[config.mk]
export PLATFORM = ihp-sg13g2
export DESIGN_NAME = block_alloc_ctrl_flat
export DESIGN_NICKNAME = d
export VERILOG_FILES = /design/src/rtl/reservation_pkg.sv /design/src/rtl/block_alloc_ctrl_if.sv /design/src/rtl/block_alloc_ctrl_skid.sv /design/src/rtl/block_alloc_ctrl.sv /design/src/flat_wrapper.sv
export SDC_FILE = /design/constraint.sdc
export NUM_CORES = 1
export LEC_CHECK = 0
export ABC_AREA = 1
export BUFFER_PORTS_ARGS = -buffer_cell sg13g2_buf_4
export CAP_MARGIN = 20
export CORE_UTILIZATION = 59
export DETAILED_ROUTE_END_ITERATION = 8
export PLACE_DENSITY_LB_ADDON = 0.1
export SLEW_MARGIN = 10
export SYNTH_ARGS = -nofsm -noshare
export SYNTH_HDL_FRONTEND = slang
export SYNTH_SLANG_ARGS = --single-unit
export TNS_END_PERCENT = 50
[constraint.sdc]
create_clock -name clk -period 4 [get_ports clk]
set_input_delay 0.2 -clock clk [delete_from_list [all_inputs] [get_ports clk]]
set_output_delay 0.2 -clock clk [all_outputs]
set_load 0.01 [all_outputs]
[src/rtl/reservation_pkg.sv]
// Shared types for the block allocator: block id width, counts, FSM states, skid entry.
// Latency: n/a (types and constants only).
// Backpressure: n/a.
package reservation_pkg;

    localparam int BLOCK_COUNT_BITS = 4;
    localparam int BLOCK_COUNT      = 2 ** BLOCK_COUNT_BITS;

    typedef logic [BLOCK_COUNT_BITS-1:0] block_id_t;
    // One extra bit so the count can represent BLOCK_COUNT itself.
    typedef logic [BLOCK_COUNT_BITS:0]   block_cnt_t;

    localparam block_cnt_t FULL_COUNT = block_cnt_t'(BLOCK_COUNT);

    typedef enum logic [1:0] {
        IDLE,
        ALLOC,
        DRAIN
    } alloc_state_e;

    typedef struct packed {
        block_id_t id;
        logic      last;
    } id_entry_t;

endpackage

[src/rtl/block_alloc_ctrl_if.sv]
// Allocation, id-stream and free channels between a client and block_alloc_ctrl.
// Latency: n/a (wires only).
// Backpressure: each channel is valid/ready; master drives requests, slave is the allocator.
interface block_alloc_ctrl_if #(parameter int MAX_BURST = 8);
    import reservation_pkg::*;

    localparam int CNT_W = $clog2(MAX_BURST + 1);

    logic             alloc_req_valid;
    logic             alloc_req_ready;
    logic [CNT_W-1:0] alloc_req_count;
    logic             alloc_err;

    logic             id_valid;
    logic             id_ready;
    block_id_t        id_out;
    logic             id_last;

    logic             free_valid;
    logic             free_ready;
    block_id_t        free_id;
    logic             free_err;

    modport master (
        output alloc_req_valid, alloc_req_count, id_ready, free_valid, free_id,
        input  alloc_req_ready, alloc_err, id_valid, id_out, id_last, free_ready, free_err
    );

    modport slave (
        input  alloc_req_valid, alloc_req_count, id_ready, free_valid, free_id,
        output alloc_req_ready, alloc_err, id_valid, id_out, id_last, free_ready, free_err
    );

endinterface

[src/rtl/block_alloc_ctrl_skid.sv]
// Two-entry valid/ready buffer for {id, last} between the free-list pop and the id consumer.
// Latency: 1 cycle from push to out_vld_o.
// Backpressure: has_space_o drops when both entries are held; out_dat_o stable while stalled.
module id_skid_buffer
    import reservation_pkg::*;
(
    input  logic      clk,
    input  logic      rst,
    input  logic      in_vld_i,
    input  id_entry_t in_dat_i,
    output logic      has_space_o,
    output logic      empty_o,
    output logic      out_vld_o,
    input  logic      out_rdy_i,
    output id_entry_t out_dat_o
);

    id_entry_t  mem_q [2];
    logic       wr_ptr_q;
    logic       rd_ptr_q;
    logic [1:0] cnt_q;
    logic       push;
    logic       pop;

    assign has_space_o = (cnt_q != 2'd2);
    assign empty_o     = (cnt_q == 2'd0);
    assign out_vld_o   = !empty_o;
    assign out_dat_o   = mem_q[rd_ptr_q];
    assign push        = in_vld_i && has_space_o;
    assign pop         = out_vld_o && out_rdy_i;

    // Circular two-slot storage with occupancy count.
    always_ff @(posedge clk) begin
        if (rst) begin
            mem_q[0] <= '0;
            mem_q[1] <= '0;
            wr_ptr_q <= 1'b0;
            rd_ptr_q <= 1'b0;
            cnt_q    <= 2'd0;
        end else begin
            if (push) begin
                mem_q[wr_ptr_q] <= in_dat_i;
                wr_ptr_q        <= !wr_ptr_q;
            end
            if (pop) begin
                rd_ptr_q <= !rd_ptr_q;
            end
            case ({push, pop})
                2'b10:   cnt_q <= cnt_q + 2'd1;
                2'b01:   cnt_q <= cnt_q - 2'd1;
                default: cnt_q <= cnt_q;
            endcase
        end
    end

endmodule

[src/rtl/block_alloc_ctrl.sv]
// All-or-nothing N-block allocator in front of a free-list FIFO; also returns freed ids to it.
// Latency: first pop the cycle after request accept, id_valid one cycle later, then 1 id/cycle.
// Backpressure: request held off outside IDLE; pops stall on full skid; free/pop share one port slot.
module block_alloc_ctrl
    import reservation_pkg::*;
#(
    parameter int MAX_BURST = 8
) (
    input  logic               clk,
    input  logic               rst,
    block_alloc_ctrl_if.slave  bus,
    output logic               fl_enqueue_o,
    output logic               fl_dequeue_o,
    output block_id_t          fl_freed_id_o,
    input  block_id_t          fl_new_id_i,
    input  logic               fl_full_i,
    input  logic               fl_empty_i,
    input  logic               fl_rdy_i,
    output block_cnt_t         free_count_o
);

    localparam int CNT_W = $clog2(MAX_BURST + 1);
    typedef logic [CNT_W-1:0] cnt_t;
    localparam cnt_t MAX_C = cnt_t'(MAX_BURST);

    alloc_state_e state_q;
    cnt_t         remaining_q;
    block_cnt_t   free_count_q;
    block_cnt_t   free_count_d;
    logic         rr_q;          // 1: push wins the next contested slot
    logic         alloc_err_q;
    logic         free_err_q;

    logic         alloc_acc;
    logic         alloc_bad;
    logic         pop_elig;
    logic         push_elig;
    logic         pop_grant;
    logic         free_acc;
    logic         free_drop;
    logic         skid_has_space;
    logic         skid_empty;
    id_entry_t    skid_in;
    id_entry_t    skid_out;

    // Request checks: count must be in range and fully covered by unreserved ids.
    assign alloc_acc = bus.alloc_req_valid && (state_q == IDLE) && !rst;
    assign alloc_bad = (bus.alloc_req_count == '0)
                    || (bus.alloc_req_count > MAX_C)
                    || (block_cnt_t'(bus.alloc_req_count) > free_count_q);

    // Free-list slot arbitration; at most one of push/pop reaches the port per cycle.
    assign pop_elig  = (state_q == ALLOC) && fl_rdy_i && !fl_empty_i && skid_has_space && !rst;
    assign push_elig = bus.free_valid && fl_rdy_i && !rst;
    assign pop_grant = pop_elig && !(push_elig && rr_q);

    // The push slot is open unless a pop is pending and currently holds priority.
    assign bus.free_ready = fl_rdy_i && !rst && !(pop_elig && !rr_q);
    assign free_acc       = bus.free_valid && bus.free_ready;
    assign free_drop      = (free_count_q == FULL_COUNT) || fl_full_i;

    assign fl_enqueue_o  = free_acc && !free_drop;
    assign fl_dequeue_o  = pop_grant;
    assign fl_freed_id_o = bus.free_id;

    assign skid_in.id   = fl_new_id_i;
    assign skid_in.last = (remaining_q == cnt_t'(1));

    assign bus.alloc_req_ready = (state_q == IDLE) && !rst;
    assign bus.alloc_err       = alloc_err_q;
    assign bus.free_err        = free_err_q;
    assign bus.id_out          = skid_out.id;
    assign bus.id_last         = skid_out.last;
    assign free_count_o        = free_count_q;

    id_skid_buffer u_skid (
        .clk         (clk),
        .rst         (rst),
        .in_vld_i    (pop_grant),
        .in_dat_i    (skid_in),
        .has_space_o (skid_has_space),
        .empty_o     (skid_empty),
        .out_vld_o   (bus.id_valid),
        .out_rdy_i   (bus.id_ready),
        .out_dat_o   (skid_out)
    );

    // Reservation happens at accept; an accepted free adds back in the same edge.
    always_comb begin
        free_count_d = free_count_q;
        if (alloc_acc && !alloc_bad) begin
            free_count_d = free_count_d - block_cnt_t'(bus.alloc_req_count);
        end
        if (fl_enqueue_o) begin
            free_count_d = free_count_d + block_cnt_t'(1);
        end
    end

    // Allocation FSM: accept request, pop `remaining` ids, then wait for the skid to empty.
    always_ff @(posedge clk) begin
        if (rst) begin
            state_q     <= IDLE;
            remaining_q <= '0;
            alloc_err_q <= 1'b0;
        end else begin
            alloc_err_q <= alloc_acc && alloc_bad;
            case (state_q)
                IDLE: begin
                    if (alloc_acc && !alloc_bad) begin
                        remaining_q <= bus.alloc_req_count;
                        state_q     <= ALLOC;
                    end
                end
                ALLOC: begin
                    if (pop_grant) begin
                        remaining_q <= remaining_q - cnt_t'(1);
                        if (remaining_q == cnt_t'(1)) begin
                            state_q <= DRAIN;
                        end
                    end
                end
                DRAIN: begin
                    if (skid_empty) begin
                        state_q <= IDLE;
                    end
                end
                default: state_q <= IDLE;
            endcase
        end
    end

    // Free accounting, round-robin pointer and free-error pulse.
    always_ff @(posedge clk) begin
        if (rst) begin
            free_count_q <= FULL_COUNT;
            rr_q         <= 1'b0;
            free_err_q   <= 1'b0;
        end else begin
            free_count_q <= free_count_d;
            free_err_q   <= free_acc && free_drop;
            if (pop_elig && push_elig) begin
                rr_q <= !rr_q;
            end
        end
    end

endmodule

[src/flat_wrapper.sv]
// flat-port wrapper written by rule: the top's interface ports become plain ports
module block_alloc_ctrl_flat import reservation_pkg::*;
#(
    parameter int MAX_BURST = 8
)
  (clk, rst, fl_enqueue_o, fl_dequeue_o, fl_freed_id_o, fl_new_id_i, fl_full_i, fl_empty_i, fl_rdy_i, free_count_o, bus_alloc_req_valid, bus_alloc_req_count, bus_id_ready, bus_free_valid, bus_free_id, bus_alloc_req_ready, bus_alloc_err, bus_id_valid, bus_id_out, bus_id_last, bus_free_ready, bus_free_err);
  block_alloc_ctrl_if #(.MAX_BURST(MAX_BURST)) bus_i ();
  input  logic clk;
  input  logic rst;
  output logic fl_enqueue_o;
  output logic fl_dequeue_o;
  output block_id_t fl_freed_id_o;
  input  block_id_t fl_new_id_i;
  input  logic fl_full_i;
  input  logic fl_empty_i;
  input  logic fl_rdy_i;
  output block_cnt_t free_count_o;
  input wire logic [$bits(bus_i.alloc_req_valid)-1:0] bus_alloc_req_valid;
  input wire logic [$bits(bus_i.alloc_req_count)-1:0] bus_alloc_req_count;
  input wire logic [$bits(bus_i.id_ready)-1:0] bus_id_ready;
  input wire logic [$bits(bus_i.free_valid)-1:0] bus_free_valid;
  input wire logic [$bits(bus_i.free_id)-1:0] bus_free_id;
  output wire logic [$bits(bus_i.alloc_req_ready)-1:0] bus_alloc_req_ready;
  output wire logic [$bits(bus_i.alloc_err)-1:0] bus_alloc_err;
  output wire logic [$bits(bus_i.id_valid)-1:0] bus_id_valid;
  output wire logic [$bits(bus_i.id_out)-1:0] bus_id_out;
  output wire logic [$bits(bus_i.id_last)-1:0] bus_id_last;
  output wire logic [$bits(bus_i.free_ready)-1:0] bus_free_ready;
  output wire logic [$bits(bus_i.free_err)-1:0] bus_free_err;
  assign bus_i.alloc_req_valid = bus_alloc_req_valid;
  assign bus_i.alloc_req_count = bus_alloc_req_count;
  assign bus_i.id_ready = bus_id_ready;
  assign bus_i.free_valid = bus_free_valid;
  assign bus_i.free_id = bus_free_id;
  assign bus_alloc_req_ready = bus_i.alloc_req_ready;
  assign bus_alloc_err = bus_i.alloc_err;
  assign bus_id_valid = bus_i.id_valid;
  assign bus_id_out = bus_i.id_out;
  assign bus_id_last = bus_i.id_last;
  assign bus_free_ready = bus_i.free_ready;
  assign bus_free_err = bus_i.free_err;
  block_alloc_ctrl #(.MAX_BURST(MAX_BURST)) u_core (.clk(clk), .rst(rst), .bus(bus_i), .fl_enqueue_o(fl_enqueue_o), .fl_dequeue_o(fl_dequeue_o), .fl_freed_id_o(fl_freed_id_o), .fl_new_id_i(fl_new_id_i), .fl_full_i(fl_full_i), .fl_empty_i(fl_empty_i), .fl_rdy_i(fl_rdy_i), .free_count_o(free_count_o));
endmodule
# Yosys cells after proc, flatten, opt, wreduce, memory -nomap -nowiden
# Memory sizes are Yosys's and may differ from the RTL's. A register that Yosys moved wholly into a read port is not among the register bits.
# Index checks and enable logic that the tools add are counted.
dict set report word_totals {
  register_bits 18
  mem_bits_rw 10
  in_bits 20
  elab_cells 92
  n_memories 1
}
# memory words width rd rd_clocked_by_memory_dff wr line
set memory_table {}
lappend memory_table {u_core.u_skid.mem_q 2 5 1 1 2 block_alloc_ctrl_skid.sv:18} ;# id_entry_t mem_q [2];
dict set report classes {
  addsub 5
  n_lt_le_gt_ge 2
  n_eq_ne 11
  n_mux 21
  n_reduce_logical 43
}
# op count
set ops {}
lappend ops {{1-bit logical AND} 22}
lappend ops {{5-bit 2-to-1 mux} 3}
lappend ops {{1-bit logical NOT} 10}
lappend ops {{2-bit != test, second input constant} 5}
lappend ops {{1-bit 2-to-1 mux} 9}
lappend ops {{2-bit 2-to-1 mux} 4}
lappend ops {{4-bit 2-to-1 mux} 2}
lappend ops {{4-bit one-hot mux with 2 select lines} 1}
lappend ops {{2-bit one-hot mux with 3 select lines} 1}
lappend ops {{5-bit by 1-bit adder with 5-bit output, second input constant} 1}
lappend ops {{5-bit equality test, second input constant} 1}
lappend ops {{4-bit by 5-bit greater-than comparator with 1-bit output} 1}
lappend ops {{5-bit OR reduction} 1}
lappend ops {{5-bit by 4-bit subtractor with 5-bit output} 1}
lappend ops {{2-bit by 1-bit equality test with 1-bit output, second input constant} 2}
lappend ops {{2-bit equality test, second input constant} 2}
lappend ops {{4-bit by 1-bit equality test with 1-bit output, second input constant} 1}
lappend ops {{4-bit greater-than comparator, second input constant} 1}
lappend ops {{2-bit logical NOT} 2}
lappend ops {{4-bit logical NOT} 1}
lappend ops {{2-bit one-hot mux with 2 select lines} 1}
lappend ops {{4-bit AND reduction} 1}
lappend ops {{2-bit nonzero test} 2}
lappend ops {{4-bit by 1-bit subtractor with 4-bit output, second input constant} 1}
lappend ops {{4 further kinds} 6}

# Depth between registers and ports, before layout
dict set report depth {
  word_depth 12
  mapped_depth 16
  depth_no_buf 15
}

# Modules after synthesis
# A second synthesis with hierarchy kept.
dict set report unflattened {
  cells_unflattened 216
  area_unflattened_um2 3171.6
}
# module instances cells_per_inst area_per_inst_um2
set by_module_without_submodules {}
lappend by_module_without_submodules {block_alloc_ctrl 1 135 1794.4}
lappend by_module_without_submodules {id_skid_buffer 1 81 1377.1}

# Worst setup path after synthesis
# No wires, ideal clock.
dict set report synth_timing {
  kind {reg2reg}
  from {register u_core.free_count_q[0], in the netlist u_core.free_count_o[0]}
  to {register u_core.free_count_q[4], in the netlist u_core.free_count_o[4]}
  setup_ns 0.125
  arrival_time_ns 1.253
  required_ns 3.875
  path_slack_ns 2.622
  stages_incl_launch_ff 15
  n_path_buf 1
  synth_period_minus_slack_ns 1.378
  cell_sequence {dfrbpq_1 nor2_2 o21ai_1 nand2_1 nand2_2 nand2_2 nand3_1 nand3_1 buf_4 nand2_2 nand3_1 nor3_2 nand2_2 nand2_1 nand3_1}
}
dict set report synth_via {
  elab_chain_cells 7
  word_cells_on_any_way 12
  cone_classes {add/sub: 2; order compare: 1; eq/ne: 1; mux: 2; reduce/logical: 6}
}
# element line
set synth_rtl {}
lappend synth_rtl {{from (decl)} block_alloc_ctrl.sv:28} ;# block_cnt_t free_count_q;
lappend synth_rtl {{from (signal assigned)} block_alloc_ctrl.sv:139} ;# free_count_q <= free_count_d;
lappend synth_rtl {{4-bit by 5-bit greater-than comparator with 1-bit output} block_alloc_ctrl.sv:50} ;# || (block_cnt_t'(bus.alloc_req_count) > free_count_q);
lappend synth_rtl {{1-bit logical OR} block_alloc_ctrl.sv:50}
lappend synth_rtl {{1-bit logical NOT} block_alloc_ctrl.sv:91} ;# if (alloc_acc && !alloc_bad) begin
lappend synth_rtl {{1-bit logical AND} block_alloc_ctrl.sv:91}
lappend synth_rtl {{5-bit 2-to-1 mux} block_alloc_ctrl.sv:91}
lappend synth_rtl {{5-bit by 1-bit adder with 5-bit output} block_alloc_ctrl.sv:95} ;# free_count_d = free_count_d + block_cnt_t'(1);
lappend synth_rtl {{5-bit 2-to-1 mux (*)} block_alloc_ctrl.sv:94} ;# if (fl_enqueue_o) begin
# Mark *: on every way between the ends. The rest lies on a longest branch, timed or not.
# A chain may end at the register's enable or synchronous reset.

# Final worst setup path
# Same ends and word-level chain as after synthesis.

==> flow_summary.ini <==
[status]
status = finished clean

[synth]
yosysWarnings = 1
syn_avg_cell_area_sq_um = 14.5
synthesis.area_sq_um = 3030
synthXorXnorAreaFrac = 0.0384
ys_seq_area_frac = 0.469
synthSimpleGateAreaFrac = 0.254
muxShareOfSynthArea = 0.0360
synth_cells = 209
synth_comb_area_leader = simple AND/OR/NAND/NOR gates
synth_seq_cells = 29
synth-compound-area-share = 0.120
synth_cell_types = 27

[clocking]
cts_buffers = 9
clk_latency_ns = 0.21
post_cts_resized = 0
clkTransAtPathRegs_ns = 0.04
h-tree-depth = 3
cts_setup_buffers = 0
clock_path_buffers = 2
clock-sinks = 29
hold_buffers = 0
cts_tree = done
root_buffer = buf_4

[floorplanning]
rows = 18
core-area_sq_um = 4830
dieWidth_um = 107
initial_core_util = 0.626
die_area_sq_um = 11400
dieHeight_um = 107
io_pins = 41
n_tap_cell = 0

[timing]
post-route-min-period_ns = 1.71
fin_tns_setup_ns = 0
grt_setup_unrepaired = false
max_slew.worst_pin.slew_ns = 0.249
setup_viol = 0
fin_worst_skew_ns = 0.00360
post-route-period-util = 0.428
hold_violations = 0
relSlewSlack = 0.901
hold-worst-slack_ns = 0.136
finalMaxSlewViolations = 0
max_freq_mhz = 584
drv_fanout = 0

[route]
drtPass1Iterations = 4
drc = 0
dr_wl_metal4_um = 152
wirelength_um = 5270
routedLengthmetal2_um = 2930
via_per_inst = 5.25
wl_metal3_um = 2190
drt_iter0_markers = 110
wl_per_cell_um = 18.9
vias = 1459
ant_nets = 0

[placed_design]
hpwl_um = 4350
placed_cell_area_sq_um = 3660
gp_congestion = 0.500
portBuffers = 32

[critical_path]
end_kind = flop
critPathMaxFanout = 7
cp.required_ns = 4.09
path_class = flop to flop
cp-start-kind = flop
arrival_ns = 1.81

[min_path]
hold_class = input pin to flop

[global_route]
grt_first_pass_wirelength_um = 8700
grt_pass1_vias = 1485
grt_max_degree = 9
grt_overflow = 0
antenna_found_initial = 0
track_usage = 0.0717

[finish]
drive_above_1_share = 0.209
fillers = 203
antenna_cells = 0
syn2layout_area_growth_pct = 25.7
nNetsFinal = 297
post-route-cell-area_sq_um = 3800
fin_util = 0.787
final_common_cell = buf_4
final_cell_mix = buf_4, inv_1, dfrbpq_1, tiehi, nand2_1

[pwr]
ir_drop_mv = 1.55
powerDensity_nw_per_um2 = 181
p_leak_nw = 90.2

[run]
drv_cap = 0
[area by class of cell]
class / instances / area [sq um] / share of cell area
clock buffers: 9 / 131 / 0.0343
clock inverters: 3 / 16.3 / 0.00429
multi-input cells: 142 / 1360 / 0.356
flip-flops and latches: 29 / 1420 / 0.373
tie cells: 29 / 210 / 0.0553
repair buffers: 35 / 486 / 0.128
inverters: 31 / 185 / 0.0486
[power by group]
part	total (mW)	internal, mW	switching, mW
combinational	0.104	0.0469	0.0569
clock	0.155	0.0843	0.0710
sequential	0.428	0.417	0.0118
[metal layers]
layer,vias up,GRT usage,part of all wire
Metal4,0,0,0.029
Metal1,804,-,-
Metal2,627,0.189,0.56
Metal5,-,0,0
Metal3,28,0.108,0.42
[final timing paths]
path	from	end	slack [ns]	depth (start not counted)
max	u_core.free_count_o[0]	u_core.free_count_o[4]	2.29	14
min reg2reg	u_core.u_skid.rd_ptr_q	flop	0.29	1
min	rst	u_core.rr_q	0.14	2
max reg2reg	u_core.free_count_o[0]	u_core.free_count_o[4]	2.29	14
[flip-flops by register name, summed over array words and instances, names as in the netlist, named ones only]
signal and count:
u_core.bus.alloc_err 1, u_core.u_skid.mem_q 10, u_core.state_q 2, u_core.rr_q 1, u_core.u_skid.rd_ptr_q 1, u_core.u_skid.cnt_q 2, u_core.bus.free_err 1, u_core.remaining_q 4
u_core.free_count_o 5, u_core.u_skid.wr_ptr_q 1
[Yosys cell counts, drive strengths merged]
cell	count	area, sq um
nor2b	6	58.1
nand4	1	10.9
inv	31	185
nor2	20	160
xor2	3	43.5
buf	6	58.1
o21ai	24	218
xnor2	5	72.6
a21oi	16	145
nor3	11	107
nor4	3	43.5
nand3	8	72.6
nand2	33	258
dfrbpq	29	1420
and3	1	12.7
and2	1	9.07
nand2b	4	36.3
tiehi	1	7.26
mux2	6	109
[stage by stage]
stage	setup slack, ns	std cells	power [mW]
after floorplan	2.62	237	0.499
final	2.29	278	0.688
after detailed placement	2.29	266	0.535
after global placement	2.39	266	0.532
after CTS	2.32	278	0.690
after global routing	2.12	278	0.717
[critical path, cell delays in order (launching register included)]
cell and delay, ns:
dfrbpq_1 0.24, nor2_2 0.07, o21ai_1 0.14, nand2_1 0.09, nand2_2 0.05, nand2_2 0.05, nand3_1 0.07, nand3_1 0.15
buf_1 0.18, nand2_2 0.06, nand3_1 0.15, nor3_2 0.17, nand2_2 0.08, nand2_1 0.04, nand3_1 0.05
[cell families (layout without fill, tap and decap cells)]
kind of cell,count (synthesis),in the layout
other,1,29
AOI/OAI and AO/OA,40,40
xor gates and xnor gates,8,8
buffers and inverters,37,78
DFF,29,29
muxes,6,6
and+or+nand+nor,88,88
(Power assumes the default switching activity.)
